File: src/rtl/dec_nbit_seq.sv
// dec_nbit_seq: registered N-to-2^N one-hot decoder with valid/ready input and optional auto-scan (enabled by DEC_SCAN_EN)
module dec_nbit_seq #(
  parameter int N     = 4,
  parameter int DWELL = 8
) (
  input  logic           clk,
  input  logic           rst_n,
  input  logic           en,
  input  logic           in_valid,
  output logic           in_ready,
  input  logic [N-1:0]   a,
  input  logic           mode,
  output logic           out_valid,
  output logic [2**N-1:0] s,
  output logic [N-1:0]   cur_idx,
  output logic           busy
);
  localparam int M = 2**N;
  typedef enum logic [1:0] {IDLE, HOLD, SCAN} state_t;
  state_t state, state_d;
  logic [N-1:0] idx_d;
  logic [M-1:0] s_d;
  logic ov_d, accept;
  assign in_ready = en & (state != SCAN);
  assign accept = in_valid & in_ready;
  assign busy = state == SCAN;
`ifdef DEC_SCAN_EN
  localparam int CW = $clog2(DWELL + 1);
  localparam logic [CW-1:0] RELOAD = CW'(DWELL - 1);
  logic [CW-1:0] cnt, cnt_d;
  // next state: disable wins, then accept, then scan stepping or drop to HOLD when mode falls
  always_comb begin
    state_d = state;
    idx_d = cur_idx;
    cnt_d = cnt;
    ov_d = 1'b0;
    if (!en) begin
      state_d = IDLE;
      idx_d = '0;
    end else if (accept) begin
      state_d = mode ? SCAN : HOLD;
      idx_d = a;
      ov_d = 1'b1;
      cnt_d = RELOAD;
    end else if (state == SCAN) begin
      if (!mode) state_d = HOLD;
      else if (cnt == '0) begin
        idx_d = cur_idx + N'(1);
        cnt_d = RELOAD;
      end else cnt_d = cnt - CW'(1);
    end
    s_d = (state_d == IDLE) ? '0 : M'(1) << idx_d;
  end
  // dwell counter register
  always_ff @(posedge clk or negedge rst_n)
    if (!rst_n) cnt <= '0;
    else cnt <= cnt_d;
`else
  logic unused_mode;
  assign unused_mode = mode;
  // next state without scan: disable wins, accept replaces, otherwise hold
  always_comb begin
    state_d = state;
    idx_d = cur_idx;
    ov_d = 1'b0;
    if (!en) begin
      state_d = IDLE;
      idx_d = '0;
    end else if (accept) begin
      state_d = HOLD;
      idx_d = a;
      ov_d = 1'b1;
    end
    s_d = (state_d == IDLE) ? '0 : M'(1) << idx_d;
  end
`endif
  // state and output registers; s is registered so it is glitch-free one-hot
  always_ff @(posedge clk or negedge rst_n)
    if (!rst_n) begin
      state <= IDLE;
      cur_idx <= '0;
      out_valid <= 1'b0;
      s <= '0;
    end else begin
      state <= state_d;
      cur_idx <= idx_d;
      out_valid <= ov_d;
      s <= s_d;
    end
endmodule

File: config.mk
export PLATFORM = ihp-sg13g2
export DESIGN_NAME = dec_nbit_seq
export DESIGN_NICKNAME = d
export VERILOG_FILES = /design/src/rtl/dec_nbit_seq.sv
export SDC_FILE = /design/constraint.sdc
export NUM_CORES = 1
export LEC_CHECK = 0
export BUFFER_PORTS_ARGS = -buffer_cell sg13g2_buf_2
export CAP_MARGIN = 0
export CORE_AREA = 20 20 83 86
export DETAILED_ROUTE_END_ITERATION = 10
export DIE_AREA = 0 0 103 106
export GPL_TIMING_DRIVEN = 0
export PLACE_DENSITY = 0.74
export SYNTH_ARGS = -nofsm -noshare
export SYNTH_HDL_FRONTEND = slang
export SYNTH_SLANG_ARGS = --single-unit
File: constraint.sdc
create_clock -name clk -period 1.15 [get_ports clk]
set_input_delay 0.23 -clock clk [delete_from_list [all_inputs] [get_ports clk]]
set_output_delay 0.23 -clock clk [all_outputs]
set_load 0.005 [all_outputs]
== Yosys cells after proc, flatten, opt, wreduce, memory -nomap -nowiden ==
Index checks and enable logic that the tools add are counted.

* Logic and storage cells: 17
* Register bits: 23

* Shifts and indexed selects: 1
* Bitwise operators: 2
* Reduce and logical (&&, ||, !) cells: 1
* Eq/ne operators: 2
* Multiplexer cells: 7

{| class="wikitable"
|+ Operator list
! operator !! count
|-
| $mux W16 || 1
|-
| $shl A1 B4 Y16 const A || 1
|-
| $mux W4 || 2
|-
| $mux W2 || 2
|-
| $and A1 B1 Y1 || 2
|-
| $eq A2 B2 Y1 const B || 1
|-
| $logic_not A2 Y1 || 1
|-
| $mux W1 || 2
|-
| $ne A2 B2 Y1 const B || 1
|}

== Longest topological paths before layout ==
Gate-level depths: netlist (run 1).

* Depth after elaboration: 7
* Depth in mapped cells: 6
* Depth with buffers taken out: 5

== Least setup slack after synthesis (run 1) ==
Ideal clock, no wire load.

* Path type: register to register
* Start point: register state[0]
* End point: register s[2]
* Stages on the path, launching flop included: 7
* Data arrival time: 0.878 ns
* Setup slack: 0.154 ns
* Cells stage by stage: dfrbpq_1 > nand2b_2 > buf_8 > inv_8 > or4_1 > a221oi_1 > and2_1

* Word-level cells in the longest chain between the ends: 7
* Elaborated cells on any way between the ends: 10

{| class="wikitable"
|+ RTL lines
! item !! RTL line !! source
|-
| start, declared || 20 || <nowiki>state_t state, state_d;</nowiki>
|-
| start signal, assigned || 85 || <nowiki>state <= state_d;</nowiki>
|-
| $ne A2 B2 Y1 || 24 || <nowiki>assign in_ready = en & (state != SCAN);</nowiki>
|-
| $and A1 B1 Y1 || 24 ||
|-
| $and A1 B1 Y1 || 25 || <nowiki>assign accept = in_valid & in_ready;</nowiki>
|-
| $mux W4 / $mux W2 (equally long branches) || 69 || <nowiki>end else if (accept) begin</nowiki>
|-
| $mux W4 / $mux W2 (equally long branches) || 66 || <nowiki>if (!en) begin</nowiki>
|-
| $shl A1 B4 Y16 / $logic_not A2 Y1 (equally long branches) || 74 || <nowiki>s_d = (state_d == IDLE) ? '0 : M'(1) << idx_d;</nowiki>
|-
| $mux W16 * || 74 ||
|-
| net s_d[2] || 22 || <nowiki>logic [M-1:0] s_d;</nowiki>
|-
| end signal, assigned || 83 || <nowiki>s <= '0;</nowiki>
|-
| end signal, assigned || 88 || <nowiki>s <= s_d;</nowiki>
|-
| end, declared || 14 || <nowiki>output logic [2**N-1:0] s,</nowiki>
|}

The timed path passes the listed nets; every way through them passes the cells marked *.

== Worst setup path after layout (run 1) ==
* Start point: input en
* End point: register s[6]

* Word-level cells in the longest chain between the ends: 6
* Elaborated cells on any way between the ends: 9

{| class="wikitable"
|+ RTL lines
! item !! RTL line !! source
|-
| start, declared || 8 || <nowiki>input logic en,</nowiki>
|-
| $and A1 B1 Y1 || 24 ||
|-
| $and A1 B1 Y1 || 25 ||
|-
| $mux W4 / $mux W2 (equally long branches) || 69 ||
|-
| $mux W4 / $mux W2 (equally long branches) || 66 ||
|-
| $shl A1 B4 Y16 / $logic_not A2 Y1 (equally long branches) || 74 ||
|-
| $mux W16 * || 74 ||
|-
| net s_d[6] || 22 ||
|}

Marks and branches as above.

==> impl_metrics.json, run 1 <==
{
  "nets": 164,
  "ant_nets": 0,
  "ios": 32,
  "rows": 16,
  "gp_congestion": 0.503,
  "dp_hpwl_um": 2540,
  "peakVddDrop_mv": 3.33,
  "finClkSkew_ps": 8.76,
  "finalHoldViolations": 0,
  "synth_area_leaders": "dfrbpq_1, and2_1, a221oi_1",
  "clk_path_buf_depth": 2,
  "grt_pass1_vias": 892,
  "track_usage_pct": 4.91,
  "yosysWarnings": 1,
  "rsz0062_at_grt": "yes",
  "tritoncts": "built",
  "crit_path_end_kind": "register",
  "powerDensity_nw_per_um2": 597,
  "syn_area_sq_um": 1810,
  "io_buffers": 30,
  "drc_errors": 0,
  "leakagePower_nw": 98.9,
  "wirelength_um": 3910,
  "die-area_sq_um": 10900,
  "p_comb_share_pct": 7.2,
  "areaGrowthSynthToFinish_pct": 34.7,
  "ys.flop_type": "dfrbpq_1",
  "synth.most_common_cell": "dfrbpq_1",
  "fanout_violations": 0,
  "seq_power_share_pct": 75.8,
  "timing.fmax_ghz": 0.851,
  "final-setup-viol-count": 13,
  "ys_ff_latch": 23,
  "worst_slack_ps": -25.5,
  "min_period_over_period_pct": 102,
  "arrival_ps": 1260,
  "start_util_pct": 47.8,
  "num_antenna_cells": 0,
  "min_period_ps": 1180,
  "placed_cells": 127,
  "synthTopCellsByCount": "dfrbpq_1, and2_1, a21oi_1, nand2_1, a221oi_1",
  "required_ps": 1230,
  "p_clk_share_pct": 17.0,
  "worst_slew_pin_slew_ps": 227,
  "taps": 0,
  "syn_inst": 90,
  "crit_type": "in2reg",
  "via_per_inst": 6.01,
  "synth_nets": 99,
  "routedWlPerCell_um": 25.4,
  "pre_cts_slack_ps": -316,
  "violations": "negative setup slack",
  "layout-drive-gt1-share_pct": 34.4,
  "cts_buffers": 5,
  "grt_max_degree": 9,
  "clock_latency_ps": 200,
  "worstPathMaxFanout": 8,
  "synth_top_area_cell": "dfrbpq_1",
  "clockRootBuffer": "buf_2",
  "grt_first_pass_wirelength_um": 5640,
  "core_sq_um": 3770,
  "synth_seq_area_share_pct": 62.4,
  "instances_no_fill": 154,
  "switchingPower_w": 0.000219,
  "vias": 925,
  "gr-usage-metal2_pct": 13.4,
  "htreeDepth": 2,
  "fp.dieW_um": 103,
  "path_clk_slew_ps": 70,
  "clock_sinks": 23,
  "grtUsagemetal3_pct": 7.21,
  "worst_hold_path_type": "in2reg",
  "drtIter0Drc": 90,
  "netlist.area_leader.share_pct": 62.4,
  "drv_slew": 0,
  "antenna_found_initial": 0,
  "grt-ovfl-total": 0,
  "max_slew_margin_pct": 90.9,
  "ys_types": 21,
  "maxCapViolCount": 0,
  "switching_share_pct": 15.1,
  "synth.avg_cell_area_sq_um": 20.1,
  "drt_pass1_iterations": 4,
  "status": "complete, but fails checks",
  "use_metal4_pct": 0,
  "setup_tns_ps": -164,
  "internal_power_w": 0.00123,
  "startpoint_type": "input port",
  "die_h_um": 106,
  "power_w": 0.00145,
  "busiest_layer": "Metal2"
}
[state kept, by name, indices dropped and copies added (netlist names)]
| register | count |
|---|---|
| cur_idx | 4 |
| out_valid | 1 |
| s | 16 |
| state | 2 |
[layer usage]
metal / routed length [um] / vias up / share of wire [%]
Metal1: - / 457 / -
Metal2: 2040 / 421 / 52
Metal3: 1690 / 47 / 43
Metal4: 187 / 0 / 4.8
Metal5: 0 / - / 0
[power by group through the flow]
stage	sequential, W	clock (W)	combinational [W]
6_report	0.00110	0.000246	0.000104
5_1_grt	0.00110	0.000289	0.000114
4_1_cts	0.00110	0.000256	0.0000975
3_5_place_dp	0.00112	0	0.0000895
3_3_place_gp	0.00112	0	0.0000845
2_1_floorplan	0.00112	0	0.0000420
[kinds of logic (layout without fill, tap and decap cells)]
group,after synthesis,count (layout),synth area share (%)
compound gates,20,20,12.4
buf+inv,7,71,5.13
flops,23,23,62.4
simple gates,40,40,20.1
[what timing repair did]
action / in CTS / in global routing
setup buffers: 14 / 9
hold buffers: 0 / 0
pin swaps: 8 / 11
endpoints found under the setup margin: 19 / 17
gates resized for setup: 9 / 5
[worst max-delay path: stages]
cell	delay [ps]
buf_2	70
buf_8	70
buf_1	140
and2_1	140
nand3_1	180
a221oi_1	190
buf_2	140
and2_1	90
[area by class of cell]
class	count	area [sq um]
plain buffers	2	32.7
repair buffers	59	588
clock inverters	1	5.44
clock buffers	5	45.4
inverters	4	36.3
flip-flops and latches	23	1130
multi-input cells	60	595
fillers	193	1340
[placed cells by master, fill, tap and decap left out]
cell type,netlist,final
nor2_2,0,1
dfrbpq_1,23,22
nand2_1,7,7
and2_1,20,20
inv_8,1,1
a21oi_1,7,6
inv_2,1,1
nor3_1,1,1
a21o_1,2,2
buf_8,2,2
nor2b_1,2,2
nand3_1,3,3
a221oi_1,6,6
inv_1,2,3
buf_16,0,2
a22oi_1,1,1
a21oi_2,0,1
or4_1,1,1
nand4_1,1,1
dfrbpq_2,0,1
nand2b_2,1,1
and4_1,1,1
buf_1,0,19
nor2_1,3,2
o21ai_1,4,4
buf_2,1,43
[path summary, 6_finish.rpt]
path                                from          to  slack [ps]  depth (start not counted)
worst max-delay path                  en        s[6]         -30                          8
worst min-delay path                a[3]  cur_idx[3]         210                          3
worst max register to register  state[0]        s[4]         -10                          8
worst min register to register  state[1]    state[1]         320                          2
max in group asynchronous          rst_n        s[0]         440                          3
min in group asynchronous          rst_n        s[6]         220                          1
[metrics by stage]
step / hold WS (ps) / instance area, sq um / utilization [%]
finish: 214 / 2430 / 64.4
detailed placement: 293 / 2130 / 56.4
global placement: 281 / 2080 / 55.0
CTS: 204 / 2350 / 62.2
global route: 192 / 2430 / 64.4
floorplan: 270 / 1810 / -
Power figures use the tool's default switching activity.
==> run 2: changes to the inputs <==
Clock period 1.15 ns to 1.2 ns, I/O delays scaled along.
==> impl_metrics.json, run 2 (synthesis results as in run 1) <==
{
  "path_clk_slew_ps": 70,
  "routedWlPerCell_um": 25.5,
  "die-area_sq_um": 10900,
  "gp_congestion": 0.503,
  "arrival_ps": 1250,
  "layout_common_cells": "buf_2, dfrbpq_1, and2_1",
  "startpoint_type": "register",
  "io_buffers": 30,
  "cts_buffers": 5,
  "reg2reg_from": "state[0]",
  "grt_max_degree": 9,
  "worst_slack_ps": 27.7,
  "placed_cells": 127,
  "fin_area_sq_um": 2360,
  "required_ps": 1280,
  "core_sq_um": 3770,
  "ant_nets": 0,
  "antenna_found_initial": 0,
  "largest-register": "s",
  "max_slew_margin_pct": 90.9,
  "maxCapViolCount": 0,
  "timing.fmax_ghz": 0.853,
  "drv_slew": 0,
  "grt-ovfl-total": 0,
  "tritoncts": "built",
  "place_area_sq_um": 2130,
  "start_util_pct": 47.8,
  "powerDensity_nw_per_um2": 587,
  "grt_pass1_vias": 840,
  "clock_sinks": 23,
  "worstPathMaxFanout": 8,
  "grt_first_pass_wirelength_um": 5290,
  "drt_pass1_iterations": 4,
  "pre_cts_slack_ps": -266,
  "worst_hold_path_type": "in2reg",
  "die_h_um": 106,
  "via_per_inst": 6.01,
  "crit_type": "reg2reg",
  "leakagePower_nw": 104,
  "taps": 0,
  "layout-drive-gt1-share_pct": 34.2,
  "worst_slew_pin_slew_ps": 228,
  "nets": 156,
  "rows": 16,
  "finalHoldViolations": 0,
  "drc_errors": 0,
  "holdCritStartpoint": "a[3]",
  "vias": 877,
  "ios": 32,
  "fp.dieW_um": 103,
  "final-setup-viol-count": 0,
  "largest_register_ffs": 16,
  "final_common_cell": "buf_2",
  "wirelength_um": 3730,
  "track_usage_pct": 4.65,
  "areaGrowthSynthToFinish_pct": 30.9,
  "rsz0062_at_grt": "yes",
  "reg_top3": "s x16, cur_idx x4, state x2",
  "peakVddDrop_mv": 3.80,
  "timing.hold.ws_ps": 231,
  "clockRootBuffer": "buf_2",
  "clk_path_buf_depth": 2,
  "status": "complete, no violations",
  "dp_hpwl_um": 2540,
  "holdBufCountCts": 0,
  "num_antenna_cells": 0,
  "crit_path_end_kind": "register",
  "drtIter0Drc": 71,
  "finClkSkew_ps": 10.4,
  "clock_latency_ps": 200,
  "htreeDepth": 2,
  "instances_no_fill": 146,
  "min_period_ps": 1170,
  "fanout_violations": 0,
  "min_period_over_period_pct": 97.7,
  "startpoint": "state[0]"
}
## run 2: cell count changes in the layout (fill, tap and decap cells not counted), sizes merged
cell	delta
buf	-8
## run 2: path summary, 6_finish.rpt
check	to	slack [ps]	depth (start not counted)
max	s[0]	30	8
max reg2reg	s[0]	30	8
min in group asynchronous	s[6]	240	1
min	cur_idx[3]	230	3
max in group asynchronous	s[0]	470	3
min reg2reg	state[1]	320	2
## run 2: cell type report
class / instances / area [sq um]
fill: 191 / 1410
sequential: 23 / 1130
multi-input combinational: 60 / 586
timing repair buffer: 51 / 528
clock buffer: 5 / 45.4
inverter: 4 / 36.3
buffer: 2 / 32.7
clock inverter: 1 / 5.44
## run 2: per-stage QoR
stage | setup TNS (ps) | util (%) | power, W
global placement | 0 | 55.0 | 0.00115
global route | -296 | 62.6 | 0.00143
floorplan | 0 | - | 0.00111
detailed placement | -3650 | 56.4 | 0.00116
finish | 0 | 62.6 | 0.00139
CTS | 0 | 60.0 | 0.00139
## run 2: per-layer routing
| metal | global-route usage [%] | share of wire [%] | wire length, um |
|---|---|---|---|
| Metal2 | 12.6 | 53 | 1960 |
| Metal3 | 6.88 | 43 | 1620 |
| Metal5 | 0 | 0 | 0 |
| Metal4 | 0 | 4.0 | 149 |
## run 2: what timing repair did
action	4_1_cts	5_1_grt
pin swaps	7	10
setup buffers	7	7
endpoints found under the setup margin	19	17
resized for setup	7	4
## run 2: worst max-delay path, stage by stage, from the launching register on
cell      delay [ps]
dfrbpq_2         200
nand2b_2         110
buf_16            90
inv_8             30
buf_16            70
or4_1            170
a221oi_1         150
buf_2            130
and2_1            90
## run 2: report_power, final
group / internal (W) / switching [W]
clock: 0.0000858 / 0.000151
combinational: 0.0000427 / 0.0000525
sequential: 0.00105 / 0.00000488
total: 0.00118 / 0.000208
==> run 3: changes to the inputs <==
Settings changed: GPL_TIMING_DRIVEN 0 to not set.
Clock period 1.2 ns to 1.1 ns, I/O delays scaled along.
==> impl_metrics.json, run 3 (synthesis results as in run 1) <==
{
  "crit_type": "reg2reg",
  "layout_common_cells": "buf_2, dfrbpq_1, and2_1",
  "cts_buffers": 5,
  "worst_slack_ps": -15.2,
  "taps": 0,
  "dr_wl_metal3_um": 1540,
  "finalHoldViolations": 0,
  "tritoncts": "built",
  "num_antenna_cells": 0,
  "status": "complete, but fails checks",
  "grt-ovfl-total": 0,
  "worstPathMaxFanout": 6,
  "grt_max_degree": 9,
  "routedWlPerCell_um": 23.5,
  "wl_metal2_um": 1900,
  "route.metal4.wl_um": 158,
  "vias": 883,
  "die_h_um": 106,
  "holdBufCountCts": 0,
  "ant_nets": 0,
  "max_slew_margin_pct": 91.5,
  "die-area_sq_um": 10900,
  "gp_congestion": 0.504,
  "min_period_ps": 1120,
  "finClkSkew_ps": 9.56,
  "layout-drive-gt1-share_pct": 35.3,
  "drtIter0Drc": 93,
  "antenna_found_initial": 0,
  "clk_path_buf_depth": 2,
  "grt_first_pass_wirelength_um": 5550,
  "drv_slew": 0,
  "crit_path_end_kind": "register",
  "rsz0062_at_grt": "yes",
  "worstPathCellList": "nand2b_2 -> buf_1 -> a21o_1 -> a221oi_1 -> buf_2 -> and2_1",
  "largest_register_ffs": 16,
  "final_common_cell": "buf_2",
  "path_clk_slew_ps": 70,
  "grt_pass1_vias": 895,
  "arrival_ps": 1200,
  "wirelength_um": 3600,
  "clock_sinks": 23,
  "htreeDepth": 2,
  "areaGrowthSynthToFinish_pct": 31.0,
  "drt_pass1_iterations": 4,
  "fp.dieW_um": 103,
  "violations": "negative setup slack",
  "via_per_inst": 5.77,
  "clockRootBuffer": "buf_2",
  "timing.fmax_ghz": 0.897,
  "fanout_violations": 0,
  "drc_errors": 0,
  "leakagePower_nw": 102,
  "worst_slew_pin_slew_ps": 214,
  "track_usage_pct": 4.79,
  "final-setup-viol-count": 9,
  "rows": 16,
  "timing.hold.ws_ps": 187,
  "maxCapViolCount": 0,
  "ios": 32,
  "setup_tns_ps": -74.2,
  "io_buffers": 30,
  "crit_slowest_cell": "dfrbpq_1",
  "powerDensity_nw_per_um2": 641,
  "required_ps": 1180,
  "nets": 163,
  "worst_hold_path_type": "in2reg",
  "clock_latency_ps": 200,
  "largest-register": "s",
  "start_util_pct": 47.8,
  "min_period_over_period_pct": 101,
  "core_sq_um": 3770,
  "reg_top3": "s x16, cur_idx x4, state x2",
  "dp_hpwl_um": 2640,
  "startpoint_type": "register",
  "critPathMaxStageDelay_ps": 190,
  "peakVddDrop_mv": 2.62
}
## run 3: stage by stage
stage | power, W | setup slack [ps] | std cells | cell area [sq um] | util (%)
global placement | 0.00127 | 26.4 | 137 | 2190 | 58.0
floorplan | 0.00121 | 104 | 90 | 1810 | -
CTS | 0.00152 | 2.42 | 145 | 2260 | 59.8
finish | 0.00151 | -15.2 | 153 | 2360 | 62.6
global route | 0.00157 | -88.7 | 153 | 2360 | 62.6
detailed placement | 0.00127 | -7.75 | 137 | 2190 | 58.0
## run 3: final cells by class
type                            count  area (sq um)
Clock buffer                        5          45.4
Clock inverter                      1          5.44
Fill cell                         195          1410
Inverter                            4          36.3
Multi-Input combinational cell     60           591
Sequential cell                    23          1130
Timing Repair Buffer               60           559
## run 3: repair_timing
item | CTS | global route
gates resized for setup | 0 | 10
setup buffers | 2 | 8
endpoints found under the hold margin | 0 | 0
setup endpoints to repair | 8 | 18
cloned | 0 | 0
pin swaps | 1 | 15
## run 3: worst paths after layout
| check | to | depth (start not counted) | slack (ps) | startpoint |
|---|---|---|---|---|
| worst max register to register | s[10] | 6 | -20 | state[0] |
| min in group asynchronous | s[8] | 1 | 240 | rst_n |
| worst min-delay path | state[1] | 2 | 190 | in_valid |
| worst max-delay path | s[10] | 6 | -20 | state[0] |
| worst min register to register | state[1] | 2 | 310 | state[1] |
| max in group asynchronous | s[14] | 2 | 590 | rst_n |
## run 3: layer usage
layer | vias to the layer above | global-route usage (%) | share of wire (%)
Metal1 | 456 | - | -
Metal2 | 400 | 12.8 | 53
Metal3 | 27 | 7.18 | 43
Metal4 | 0 | 0 | 4.4
Metal5 | - | 0 | 0
## run 3: power by group
group          total [W]  switching, W  internal [W]
clock network   0.000256      0.000163     0.0000935
registers        0.00115    0.00000501       0.00114
logic           0.000109     0.0000577     0.0000510
## run 3: worst max-delay path: cells and delay by family, from the launching register on
family,cells,cell delay [ps]
flops,1,190
compound gates,2,320
buf+inv,2,230
simple gates,2,250
